$ cat src/rtl/mux_pkg.sv
// rtl/mux_pkg.sv - shared constants and helpers for the pipelined mux tree
// Provides: clog4 (tree depth), selw (select/tag width), lvl_off (flat stage
// offset of a tree level), SCAN_CNT_RST (scan counter reset value).
package mux_pkg;

  localparam int SCAN_CNT_RST = 0;

  // Number of 4:1 levels needed to reduce n channels to one.
  function automatic int clog4(input int n);
    int l;
    l = 0;
    for (int v = 1; v < n; v = v * 4) begin
      l++;
    end
    return l;
  endfunction

  function automatic int selw(input int n);
    return 2 * clog4(n);
  endfunction

  // Index of the first stage of level lvl when all stages are numbered
  // level by level, level 0 first.
  function automatic int lvl_off(input int channels, input int lvl);
    int off;
    int n;
    off = 0;
    n   = channels / 4;
    for (int i = 0; i < lvl; i++) begin
      off = off + n;
      n   = n / 4;
    end
    return off;
  endfunction

endpackage

$ cat src/rtl/mux4_stage.sv
// rtl/mux4_stage.sv - registered 4:1 word mux with valid and tag
// Ports: clk, rst (async active-high), i_en (advance), i_sel (2-bit select),
//   i_data (4 words), i_tag (4 tags), i_valid (4 valids);
//   o_data/o_tag/o_valid: registered selected word, tag and valid.
module mux4_stage #(
  parameter int WIDTH = 8,
  parameter int TAGW  = 1
)(
  input  logic                clk,
  input  logic                rst,
  input  logic                i_en,
  input  logic [1:0]          i_sel,
  input  logic [4*WIDTH-1:0]  i_data,
  input  logic [4*TAGW-1:0]   i_tag,
  input  logic [3:0]          i_valid,
  output logic [WIDTH-1:0]    o_data,
  output logic [TAGW-1:0]     o_tag,
  output logic                o_valid
);

  logic [WIDTH-1:0] r_data;
  logic [TAGW-1:0]  r_tag;
  logic             r_valid;

  // Tag and valid are muxed alongside the data so every child's sideband is
  // consumed; children of one level always carry identical sideband anyway.
  always_ff @(posedge clk or posedge rst) begin
    if (rst) begin
      r_data  <= '0;
      r_tag   <= '0;
      r_valid <= 1'b0;
    end else if (i_en) begin
      r_data  <= i_data[i_sel*WIDTH +: WIDTH];
      r_tag   <= i_tag[i_sel*TAGW +: TAGW];
      r_valid <= i_valid[i_sel];
    end
  end

  assign o_data  = r_data;
  assign o_tag   = r_tag;
  assign o_valid = r_valid;

endmodule

$ cat src/rtl/mux_tree_pipe.sv
// rtl/mux_tree_pipe.sv - pipelined N:1 word mux tree with auto-scan
// Ports: clk, rst (async active-high), data_in (flat channel bus), sel,
//   in_valid (direct-mode request), scan_en, scan_start, stall;
//   out_data, out_sel (source channel), out_valid, scan_done (last channel of scan).
module mux_tree_pipe
  import mux_pkg::*;
#(
  parameter  int WIDTH    = 8,
  parameter  int CHANNELS = 16,
  localparam int LEVELS   = clog4(CHANNELS),
  localparam int SELW     = selw(CHANNELS)
)(
  input  logic                      clk,
  input  logic                      rst,
  input  logic [CHANNELS*WIDTH-1:0] data_in,
  input  logic [SELW-1:0]           sel,
  input  logic                      in_valid,
  input  logic                      scan_en,
  input  logic                      scan_start,
  input  logic                      stall,
  output logic [WIDTH-1:0]          out_data,
  output logic [SELW-1:0]           out_sel,
  output logic                      out_valid,
  output logic                      scan_done
);

  // Tag = {scan_done flag, effective select}.
  localparam int TAGW = SELW + 1;
  localparam int NST  = (CHANNELS - 1) / 3;

  logic [SELW-1:0]      r_scan_cnt;
  logic [SELW-1:0]      w_scan_sel;
  logic [SELW-1:0]      w_esel;
  logic                 w_evalid;
  logic                 w_done;
  logic                 w_en;
  logic [TAGW-1:0]      w_tag0;

  logic [NST*WIDTH-1:0] w_st_data;
  logic [NST*TAGW-1:0]  w_st_tag;
  logic [NST-1:0]       w_st_valid;

  assign w_en       = ~stall;
  // scan_start overrides the counter for this very sample, which also makes
  // a restart on the wrap cycle land on channel 0 without a scan_done.
  assign w_scan_sel = scan_start ? '0 : r_scan_cnt;
  assign w_esel     = scan_en ? w_scan_sel : sel;
  assign w_evalid   = scan_en | in_valid;
  assign w_done     = scan_en && (w_scan_sel == SELW'(CHANNELS - 1));
  assign w_tag0     = {w_done, w_esel};

  // Counter width equals log2(CHANNELS), so the increment wraps naturally.
  always_ff @(posedge clk or posedge rst) begin
    if (rst) begin
      r_scan_cnt <= SELW'(SCAN_CNT_RST);
    end else if (scan_en && !stall) begin
      r_scan_cnt <= w_scan_sel + SELW'(1);
    end
  end

  for (genvar j = 0; j < LEVELS; j++) begin : g_lvl
    localparam int N    = CHANNELS >> (2 * (j + 1));
    localparam int OFF  = lvl_off(CHANNELS, j);
    localparam int POFF = (j > 0) ? lvl_off(CHANNELS, j - 1) : 0;

    logic [4*N*WIDTH-1:0] w_in_data;
    logic [4*N*TAGW-1:0]  w_in_tag;
    logic [4*N-1:0]       w_in_valid;
    logic [1:0]           w_sel;

    if (j == 0) begin : g_first
      assign w_in_data  = data_in;
      assign w_in_tag   = {(4*N){w_tag0}};
      assign w_in_valid = {(4*N){w_evalid}};
      assign w_sel      = w_esel[1:0];
    end else begin : g_next
      assign w_in_data  = w_st_data[POFF*WIDTH +: 4*N*WIDTH];
      assign w_in_tag   = w_st_tag[POFF*TAGW +: 4*N*TAGW];
      assign w_in_valid = w_st_valid[POFF +: 4*N];
      // Select bits for this level ride in the tag of the previous level.
      assign w_sel      = w_st_tag[POFF*TAGW + 2*j +: 2];
    end

    for (genvar s = 0; s < N; s++) begin : g_st
      mux4_stage #(
        .WIDTH (WIDTH),
        .TAGW  (TAGW)
      ) u_stage (
        .clk     (clk),
        .rst     (rst),
        .i_en    (w_en),
        .i_sel   (w_sel),
        .i_data  (w_in_data[s*4*WIDTH +: 4*WIDTH]),
        .i_tag   (w_in_tag[s*4*TAGW +: 4*TAGW]),
        .i_valid (w_in_valid[s*4 +: 4]),
        .o_data  (w_st_data[(OFF+s)*WIDTH +: WIDTH]),
        .o_tag   (w_st_tag[(OFF+s)*TAGW +: TAGW]),
        .o_valid (w_st_valid[OFF+s])
      );
    end
  end

  assign out_data  = w_st_data[(NST-1)*WIDTH +: WIDTH];
  assign out_sel   = w_st_tag[(NST-1)*TAGW +: SELW];
  assign scan_done = w_st_tag[(NST-1)*TAGW + SELW];
  assign out_valid = w_st_valid[NST-1];

endmodule

$ cat config.mk
export PLATFORM = ihp-sg13g2
export DESIGN_NAME = mux_tree_pipe
export DESIGN_NICKNAME = d
export VERILOG_FILES = /design/src/rtl/mux_pkg.sv /design/src/rtl/mux4_stage.sv /design/src/rtl/mux_tree_pipe.sv
export SDC_FILE = /design/constraint.sdc
export NUM_CORES = 1
export LEC_CHECK = 0
export BUFFER_PORTS_ARGS = -buffer_cell sg13g2_buf_2
export CORE_ASPECT_RATIO = 0.8
export CORE_MARGIN = 20
export CORE_UTILIZATION = 55
export CTS_BUF_LIST = sg13g2_buf_8
export DETAILED_ROUTE_END_ITERATION = 6
export GPL_ROUTABILITY_DRIVEN = 0
export PLACE_DENSITY = 0.89
export SLEW_MARGIN = 20
export SYNTH_ARGS = -nofsm -noshare
export SYNTH_HDL_FRONTEND = slang
export SYNTH_SLANG_ARGS = --single-unit
$ cat constraint.sdc
create_clock -name clk -period 3.7 [get_ports clk]
set_clock_uncertainty 0.15 [all_clocks]
set_input_delay 0.185 -clock clk [delete_from_list [all_inputs] [get_ports clk]]
set_output_delay 0.185 -clock clk [all_outputs]
set_load 0.02 [all_outputs]
==> impl_metrics.env, run 1 <==
export IMPL_outcome="complete, no violations"
export IMPL_synth_seq_cells=56
export IMPL_grt_pass1_vias=3441
export IMPL_final_setup_tns_ns=0
export IMPL_grt_pass1_wl_um=23200
export IMPL_initial_core_util_pct=57.0
export IMPL_h_tree_depth=3
export IMPL_via_count=3250
export IMPL_synth_cell_type_count=22
export IMPL_grt_max_degree=9
export IMPL_drt_first_pass_iters=4
export IMPL_netlist_instances=345
export IMPL_core_mm2=0.0106
export IMPL_drv_slew=0
export IMPL_clock_sinks=56
export IMPL_final_common_cell="buf_2"
export IMPL_final_cell_mix="151 x buf_2, 69 x nand2_1, 67 x a21oi_1"
export IMPL_clk_latency_ns=0.17
export IMPL_syn_area_mm2=0.00603
export IMPL_drtIter0Drc=244
export IMPL_dieArea_mm2=0.0210
export IMPL_grt_remaining_overflow=0
export IMPL_worst_pin_slew_ns=0.335
export IMPL_wl_metal2_um=7250
export IMPL_period_share_pct=44.7
export IMPL_leakagePower_nw=248
export IMPL_peakVddDrop_mv=4.93
export IMPL_finalPower_mw=1.61
export IMPL_ys_seq_area_share_pct=45.5
export IMPL_nNetsFinal=663
export IMPL_max_clock_freq_mhz=604
export IMPL_drive_gt1_share_pct=30.8
export IMPL_metal3WireLength_um=7790
export IMPL_fp_dieH_um=134
export IMPL_yosys_warnings=1
export IMPL_drv_cap=0
export IMPL_cts_buffers=9
export IMPL_crit_required_ns=3.58
export IMPL_die_x_um=157
export IMPL_grtUsageTotal_pct=9.97
export IMPL_route_detailed_drc=0
export IMPL_hold_class="in2reg"
export IMPL_relSlewSlack_pct=86.7
export IMPL_drv_fanout=0
export IMPL_hold_violations=0
export IMPL_tap_cells=0
export IMPL_post_cts_resized=0
export IMPL_cts_tree="built"
export IMPL_cts_buffer_depth=2
export IMPL_critPathCaptureType="flip-flop"
export IMPL_pwr_density_cell_mw_per_mm2=216
export IMPL_final_area_mm2=0.00744
export IMPL_via_per_inst=6.21
export IMPL_r2r_setup_slack_ns=2.04
export IMPL_avgSynthCellArea_um2=17.5
export IMPL_cts_setup_buffers=0
export IMPL_setup_viol=0
export IMPL_syn_to_final_growth_pct=23.4
export IMPL_placed_area_mm2=0.00723
export IMPL_placementRows=24
export IMPL_root_buffer="buf_8"
export IMPL_insertedDiodeCount=0
export IMPL_drtAntennaViolNets=0
export IMPL_wirelength_um=15700
export IMPL_final_core_util_pct=70.3
export IMPL_arrival_ns=1.53
export IMPL_clkTransAtPathRegs_ns=0.03
export IMPL_min_period_ns=1.66
export IMPL_path_max_fanout=8
export IMPL_ctsHoldBuffers=0
export IMPL_rsz0062_at_grt="no"
export IMPL_io_pins=152
export IMPL_crit_type="reg2reg"
export IMPL_numPortBuffers=151
export IMPL_antenna_found_initial=0
export IMPL_critPathLaunchType="flip-flop"
export IMPL_dr_wl_metal4_um=582
export IMPL_syn_nets=483
export IMPL_wl_per_cell_um=30.0
export IMPL_hpwl_um=13400
power by group:
group	switching (mW)	internal, mW	total, mW
Sequential	0.0477	0.943	0.991
Clock	0.133	0.179	0.312
Combinational	0.154	0.150	0.304
per-layer routing:
| metal | global-route usage (%) | share of wire, % | vias to the layer above |
|---|---|---|---|
| Metal1 | - | - | 1655 |
| Metal5 | 0 | 0.45 | - |
| Metal2 | 22.5 | 46 | 1498 |
| Metal3 | 17.7 | 50 | 93 |
| Metal4 | 0.154 | 3.7 | 4 |
area by class of cell:
class	count	area, µm²
Clock buffer	9	212
Inverter	3	16.3
Timing Repair Buffer	199	1720
Multi-Input combinational cell	256	2750
Sequential cell	56	2740
Fill cell	485	3140
cell families after synthesis:
logic type      after synthesis  synth area share, %
compound gates              113                 20.1
buf+inv                      33                 8.90
flops                        56                 45.5
simple gates                121                 16.3
mux                          22                 9.26
state kept, by name, indices dropped and copies added, names as in the netlist:
signal,count
g_lvl.g_st.u_stage.o_data,40
g_lvl.g_st.u_stage.o_tag,10
r_scan_cnt,4
g_lvl.g_st.u_stage.o_valid,2
worst max-delay path, stage by stage, from the launching register on:
cell	delay [ns]
dfrbpq_1	0.25
nand3b_1	0.15
nand2_2	0.10
buf_1	0.15
buf_1	0.15
buf_1	0.15
buf_1	0.18
nand2_1	0.09
a221oi_1	0.14
cells in the mapped netlist (all sizes together):
library cell | count | share of area, %
nor2b | 32 | 4.8
inv | 3 | 0.27
nand2 | 70 | 8.5
mux4 | 8 | 5.1
nand3 | 2 | 0.30
nand3b | 4 | 0.84
and2 | 3 | 0.45
nor3 | 2 | 0.30
mux2 | 14 | 4.2
a21oi | 67 | 10
o21ai | 10 | 1.5
a21o | 3 | 0.63
buf | 30 | 8.6
a22oi | 1 | 0.18
nor2 | 4 | 0.48
a221oi | 32 | 7.7
dfrbpq | 56 | 45
nand2b | 4 | 0.60
worst paths after layout:
kind | cells past startpoint | startpoint | endpoint
setup / recovery | 8 | r_scan_cnt[0]$_DFFE_PP0P_ | g_lvl[0].g_st[0].u_stage.o_data[4]$_DFFE_PP0N_
max in group asynchronous | 5 | rst | g_lvl[0].g_st[0].u_stage.o_data[0]$_DFFE_PP0N_
min in group asynchronous | 2 | rst | g_lvl[1].g_st[0].u_stage.o_tag[0]$_DFFE_PP0N_
hold / removal | 3 | data_in[11] | g_lvl[0].g_st[0].u_stage.o_data[3]$_DFFE_PP0N_
setup reg to reg | 8 | r_scan_cnt[0]$_DFFE_PP0P_ | g_lvl[0].g_st[0].u_stage.o_data[4]$_DFFE_PP0N_
hold reg to reg | 2 | g_lvl[1].g_st[0].u_stage.o_valid$_DFFE_PP0N_ | g_lvl[1].g_st[0].u_stage.o_valid$_DFFE_PP0N_
per-stage QoR:
stage                     hold slack [ns]  instances  setup WS [ns]
final                              0.0358        523           2.04
after CTS                          0.0239        523           2.06
after detailed placement            0.136        514           2.02
after floorplan                     0.122        345           2.18
after global routing               0.0226        523           1.94
after global placement              0.132        514           2.12
Power figures use the tool's default switching activity.
==> inputs of run 2 (changes only) <==
ABC_AREA = 1   (was not set)
CORE_UTILIZATION = 54   (was 55)
PLACE_DENSITY = 0.84   (was 0.89)
clock period = 1.61 ns   (was 3.7 ns; I/O delays follow)
==> run 2 against run 1 <==
  * Routed wire length rose by 18%
  * Clock power rose by 130%
  * Critical path depth did not move
  * Global-route usage rose by 0.10 points
  * Largest cell class unchanged
  * Largest power group unchanged
==> impl_metrics.env, run 2 <==
export IMPL_grt_pass1_wl_um=29300
export IMPL_finalPower_mw=3.96
export IMPL_cts_buffers=9
export IMPL_hold_class="in2reg"
export IMPL_tap_cells=0
export IMPL_clock_sinks=56
export IMPL_grt_remaining_overflow=0
export IMPL_grtUsageTotal_pct=10.1
export IMPL_crit_type="in2reg"
export IMPL_rsz0062_at_grt="no"
export IMPL_r2r_start="r_scan_cnt[0]$_DFFE_PP0P_"
export IMPL_critPathLaunchType="input pin"
export IMPL_final_core_util_pct=69.0
export IMPL_final_cell_mix="163 x nand2_1, 161 x buf_2, 130 x nand3_1"
export IMPL_cp_endpoint="g_lvl[0].g_st[1].u_stage.o_tag[2]$_DFFE_PP0N_"
export IMPL_numPortBuffers=151
export IMPL_final_common_cell="nand2_1"
export IMPL_yosys_warnings=1
export IMPL_dieArea_mm2=0.0250
export IMPL_peakVddDrop_mv=8.41
export IMPL_r2r_worst_path_cells=9
export IMPL_yosys_top_cells_count="163 x nand2_1, 130 x nand3_1, 116 x inv_1, 56 x dfrbpq_1, 37 x nand2b_1"
export IMPL_wl_per_cell_um=22.3
export IMPL_seq_area_mm2=0.00274
export IMPL_clk_latency_ns=0.18
export IMPL_drv_fanout=0
export IMPL_worst_pin_slew_ns=0.234
export IMPL_synth_top_area_cell="dfrbpq_1"
export IMPL_wirelength_um=18600
export IMPL_final_setup_tns_ns=0
export IMPL_netlist_instances=630
export IMPL_placementRows=27
export IMPL_leakagePower_nw=315
export IMPL_fill_cells=725
export IMPL_crit_required_ns=1.52
export IMPL_syn_to_final_growth_pct=23.0
export IMPL_synth_top_area_share_pct=36.5
export IMPL_synth_flop_cell="dfrbpq_1"
export IMPL_period_share_pct=94.9
export IMPL_synth_cell_type_count=22
export IMPL_hold_violations=0
export IMPL_root_buffer="buf_8"
export IMPL_syn_nets=768
export IMPL_via_per_inst=5.39
export IMPL_min_period_ns=1.53
export IMPL_initial_core_util_pct=56.1
export IMPL_drive_gt1_share_pct=22.5
export IMPL_place_inst=819
export IMPL_route_detailed_drc=0
export IMPL_r2r_end="g_lvl[0].g_st[2].u_stage.o_data[1]$_DFFE_PP0N_"
export IMPL_critPathLaunch="stall"
export IMPL_clkTransAtPathRegs_ns=0.03
export IMPL_post_synth_top_count_cell="nand2_1"
export IMPL_grt_max_degree=9
export IMPL_ys_seq_area_share_pct=36.5
export IMPL_dpl_worst_slack_ns=0.188
export IMPL_core_mm2=0.0134
export IMPL_setup_ws_ns=0.0817
export IMPL_path_max_fanout=8
export IMPL_critPathCaptureType="flip-flop"
export IMPL_relSlewSlack_pct=90.7
export IMPL_die_x_um=172
export IMPL_r2r_setup_slack_ns=0.18
export IMPL_pwr_density_cell_mw_per_mm2=428
export IMPL_grt_pass1_vias=4619
export IMPL_synth_area_leaders="dfrbpq_1 36%, nand2_1 16%, nand3_1 16%, inv_1 8.4%, nand2b_1 4.5%"
export IMPL_largest_register_ffs=40
export IMPL_io_pins=152
export IMPL_drv_cap=0
export IMPL_avgSynthCellArea_um2=11.9
export IMPL_drtIter0Drc=243
export IMPL_cts_tree="built"
export IMPL_cts_buffer_depth=2
export IMPL_drtAntennaViolNets=0
export IMPL_h_tree_depth=3
export IMPL_insertedDiodeCount=0
export IMPL_synth_seq_cells=56
export IMPL_layout_cells_non_filler=834
export IMPL_arrival_ns=1.44
export IMPL_setup_viol=0
export IMPL_nNetsFinal=974
export IMPL_via_count=4497
export IMPL_multi_input_area_mm2=0.00353
export IMPL_drv_slew=0
export IMPL_syn_area_mm2=0.00753
export IMPL_antenna_found_initial=0
export IMPL_outcome="complete, no violations"
export IMPL_fp_dieH_um=146
export IMPL_hpwl_um=15700
export IMPL_drt_first_pass_iters=4
export IMPL_max_clock_freq_mhz=654
run 2: changes by cell type in the layout (fill, tap and decap cells not counted), moves of 20 or more:
cell,change
inv_1,+113
o21ai_1,+20
nor2b_1,-32
nand3_1,+128
a21oi_1,-56
nand2b_1,+33
a221oi_1,-32
nand2_1,+94
run 2: stage by stage:
step,hold WS [ns],area (µm²)
after global placement,0.105,8940
after CTS,0.0264,9260
after detailed placement,0.120,8940
after global routing,0.0425,9260
final,0.0438,9260
after floorplan,0.00277,7530
run 2: repair_timing:
item,in CTS,in global routing
resized for setup,0,1
endpoints found under the setup margin,0,1
endpoints found under the hold margin,6,0
hold buffers,6,0
setup buffers,0,0
run 2: worst min-delay path by stage:
stage,cells after the start,startpoint,end,slack [ns]
detailed placement,2,scan_start,r_scan_cnt[1]$_DFFE_PP0P_,0.12
finish,4,scan_start,r_scan_cnt[3]$_DFFE_PP0P_,0.04
floorplan,1,scan_start,r_scan_cnt[1]$_DFFE_PP0P_,0.003
global placement,2,scan_start,r_scan_cnt[1]$_DFFE_PP0P_,0.11
CTS,4,scan_start,r_scan_cnt[3]$_DFFE_PP0P_,0.03
global route,4,scan_start,r_scan_cnt[3]$_DFFE_PP0P_,0.04
run 2: area by class of cell:
| class | count | area share [%] |
|---|---|---|
| timing repair buffer | 237 | 22.8 |
| inverter | 118 | 7.06 |
| clock buffer | 9 | 2.29 |
| sequential | 56 | 29.6 |
| multi-input combinational | 414 | 38.2 |
run 2: cells by family (layout without fill, tap and decap cells):
family | after synthesis | count (layout) | share of synthesized area, %
xor gates and xnor gates | 2 | 2 | 0.386
muxes | 4 | 4 | 0.964
DFF | 56 | 56 | 36.5
buffers and inverters | 160 | 364 | 16.6
and+or+nand+nor | 359 | 359 | 39.5
AOI/OAI and AO/OA | 49 | 49 | 6.14
run 2: per-layer routing:
| metal | wire length [µm] | vias up | global-route usage (%) |
|---|---|---|---|
| Metal5 | 0 | - | 0 |
| Metal1 | - | 2402 | - |
| Metal2 | 10100 | 1977 | 25.8 |
| Metal4 | 668 | 0 | 0.214 |
| Metal3 | 7860 | 118 | 15.3 |
run 2: worst max-delay path, stage by stage:
cell	delay [ns]
dlygate4sd3_1	0.37
buf_2	0.12
buf_1	0.13
nor2_2	0.11
buf_2	0.12
inv_1	0.05
o21ai_1	0.08
dlygate4sd3_1	0.38
run 2: where the power goes:
part	internal (mW)	total [mW]	switching, mW
registers	2.19	2.29	0.102
logic	0.424	0.935	0.511
clock network	0.411	0.731	0.319
total	3.02	3.96	0.932
==> inputs of run 3 (changes only) <==
BUFFER_PORTS_ARGS = not set   (was -buffer_cell sg13g2_buf_2)
CORE_UTILIZATION = 59   (was 54)
DONT_BUFFER_PORTS = 1   (was not set)
PLACE_DENSITY = 0.8   (was 0.84)
clock period = 1.4 ns   (was 1.61 ns; I/O delays follow)
==> run 3 against run 2 <==
  * First-iteration DRC count up 52%
  * Sequential cell count is the same
  * Largest power group unchanged
  * Register-to-register slack got worse by 0.11 ns
  * Critical path depth fell by 3
  * Via count down 3.3%
  * Largest cell class unchanged
  * The flow now finishes with violations (negative hold slack)
==> impl_metrics.env, run 3 (synthesis gave the netlist of run 2 again) <==
export IMPL_pwr_density_cell_mw_per_mm2=528
export IMPL_fp_dieH_um=141
export IMPL_drv_cap=0
export IMPL_route_detailed_drc=0
export IMPL_crit_type="reg2reg"
export IMPL_numPortBuffers=0
export IMPL_drtAntennaViolNets=0
export IMPL_placementRows=26
export IMPL_setup_viol=0
export IMPL_period_share_pct=95.0
export IMPL_insertedDiodeCount=0
export IMPL_r2r_worst_path_cells=5
export IMPL_place_inst=658
export IMPL_drv_fanout=0
export IMPL_finalPower_mw=4.61
export IMPL_crit_required_ns=1.30
export IMPL_relSlewSlack_pct=89.1
export IMPL_initial_core_util_pct=60.9
export IMPL_die_x_um=166
export IMPL_cts_buffer_depth=2
export IMPL_io_pins=152
export IMPL_via_count=4348
export IMPL_final_cell_mix="163 x nand2_1, 130 x nand3_1, 114 x inv_1"
export IMPL_clk_latency_ns=0.18
export IMPL_hpwl_um=14100
export IMPL_r2r_start="g_lvl[0].g_st[1].u_stage.o_tag[3]$_DFFE_PP0N_"
export IMPL_critPathLaunch="g_lvl[0].g_st[1].u_stage.o_tag[3]$_DFFE_PP0N_"
export IMPL_wl_per_cell_um=25.9
export IMPL_via_per_inst=6.00
export IMPL_peakVddDrop_mv=7.47
export IMPL_violations="negative hold slack"
export IMPL_placed_area_mm2=0.00756
export IMPL_drive_gt1_share_pct=6.34
export IMPL_rsz0062_at_grt="no"
export IMPL_wirelength_um=18800
export IMPL_clock_sinks=56
export IMPL_syn_to_final_growth_pct=16.0
export IMPL_dr_wl_metal4_um=1040
export IMPL_cts_tree="built"
export IMPL_core_mm2=0.0124
export IMPL_worst_pin_slew_ns=0.274
export IMPL_metal3WireLength_um=7780
export IMPL_seq_area_mm2=0.00274
export IMPL_r2r_setup_slack_ns=0.07
export IMPL_wl_metal2_um=9930
export IMPL_drtIter0Drc=370
export IMPL_h_tree_depth=3
export IMPL_nNetsFinal=865
export IMPL_grtUsageTotal_pct=11.0
export IMPL_hold_class="in2reg"
export IMPL_root_buffer="buf_8"
export IMPL_cts_setup_buffers=0
export IMPL_final_area_mm2=0.00873
export IMPL_leakagePower_nw=286
export IMPL_path_max_fanout=5
export IMPL_grt_max_degree=55
export IMPL_drv_slew=0
export IMPL_grt_pass1_wl_um=29600
export IMPL_r2r_end="g_lvl[1].g_st[0].u_stage.o_data[2]$_DFFE_PP0N_"
export IMPL_clkTransAtPathRegs_ns=0.03
export IMPL_grt_remaining_overflow=0
export IMPL_largest_register_ffs=40
export IMPL_fill_cells=605
export IMPL_outcome="complete, but fails checks"
export IMPL_min_period_ns=1.33
export IMPL_grt_pass1_vias=4427
export IMPL_final_common_cell="nand2_1"
export IMPL_multi_input_area_mm2=0.00354
export IMPL_antenna_found_initial=0
export IMPL_drt_first_pass_iters=5
export IMPL_tap_cells=0
export IMPL_cp_endpoint="g_lvl[1].g_st[0].u_stage.o_data[2]$_DFFE_PP0N_"
export IMPL_whs_ns=-0.00188
export IMPL_max_clock_freq_mhz=752
export IMPL_critPathCaptureType="flip-flop"
export IMPL_cts_buffers=9
export IMPL_final_setup_tns_ns=0
export IMPL_hold_violations=1
export IMPL_critPathLaunchType="flip-flop"
export IMPL_arrival_ns=1.23
export IMPL_layout_cells_non_filler=725
export IMPL_dieArea_mm2=0.0234
## run 3: cell count changes in the layout (fill, tap and decap cells not counted), moves of 2 or more
cell / previous run / this run
buf_2: 161 / 10
inv_1: 116 / 114
buf_1: 66 / 50
buf_4: 2 / 6
buf_8: 11 / 13
dlygate4sd3_1: 6 / 57
inv_2: 0 / 2
## run 3: critical path, stage by stage, from the launching register on
cell,delay (ns)
dfrbpq_1,0.23
nand2_1,0.16
a21oi_1,0.12
a22oi_1,0.09
dlygate4sd3_1,0.41
o21ai_1,0.04
## run 3: worst min path at each step
| stage | from | end | slack [ns] | depth (start not counted) |
|---|---|---|---|---|
| 2_1_floorplan | scan_start | r_scan_cnt[1]$_DFFE_PP0P_ | -0.008 | 1 |
| 3_3_place_gp | scan_start | r_scan_cnt[1]$_DFFE_PP0P_ | 0.006 | 1 |
| 3_5_place_dp | scan_start | r_scan_cnt[1]$_DFFE_PP0P_ | 0.007 | 1 |
| 4_1_cts | data_in[76] | g_lvl[0].g_st[2].u_stage.o_data[4]$_DFFE_PP0N_ | 0.0009 | 5 |
| 5_1_grt | data_in[41] | g_lvl[0].g_st[1].u_stage.o_data[1]$_DFFE_PP0N_ | 0.02 | 5 |
| 6_report | stall | g_lvl[1].g_st[0].u_stage.o_data[3]$_DFFE_PP0N_ | -0.002 | 3 |
## run 3: cell type report
class / instances / area share [%]
clock buffers: 9 / 2.43
inverters: 118 / 7.52
multi-input cells: 414 / 40.5
flip-flops and latches: 56 / 31.4
repair buffers: 128 / 18.1
## run 3: what timing repair did
item,4_1_cts,5_1_grt
hold endpoints to repair,52,1
resized for setup,0,7
endpoints found under the setup margin,0,17
hold buffers,58,1
## run 3: power breakdown
part           internal (mW)  switching [mW]
sequential              2.52           0.181
clock                  0.473           0.379
combinational          0.537           0.518
total                   3.53            1.08
## run 3: through the flow
step,setup WS (ns),util [%]
finish,0.0705,70.7
CTS,0.0392,70.5
global route,0.00370,70.7
global placement,0.178,61.1
detailed placement,0.126,61.1
floorplan,0.370,-
## run 3: per-layer routing
| layer | track usage [%] | share of wire, % |
|---|---|---|
| Metal2 | 29.9 | 53 |
| Metal3 | 15.7 | 41 |
| Metal4 | 0.218 | 5.5 |
| Metal5 | 0 | 0.12 |
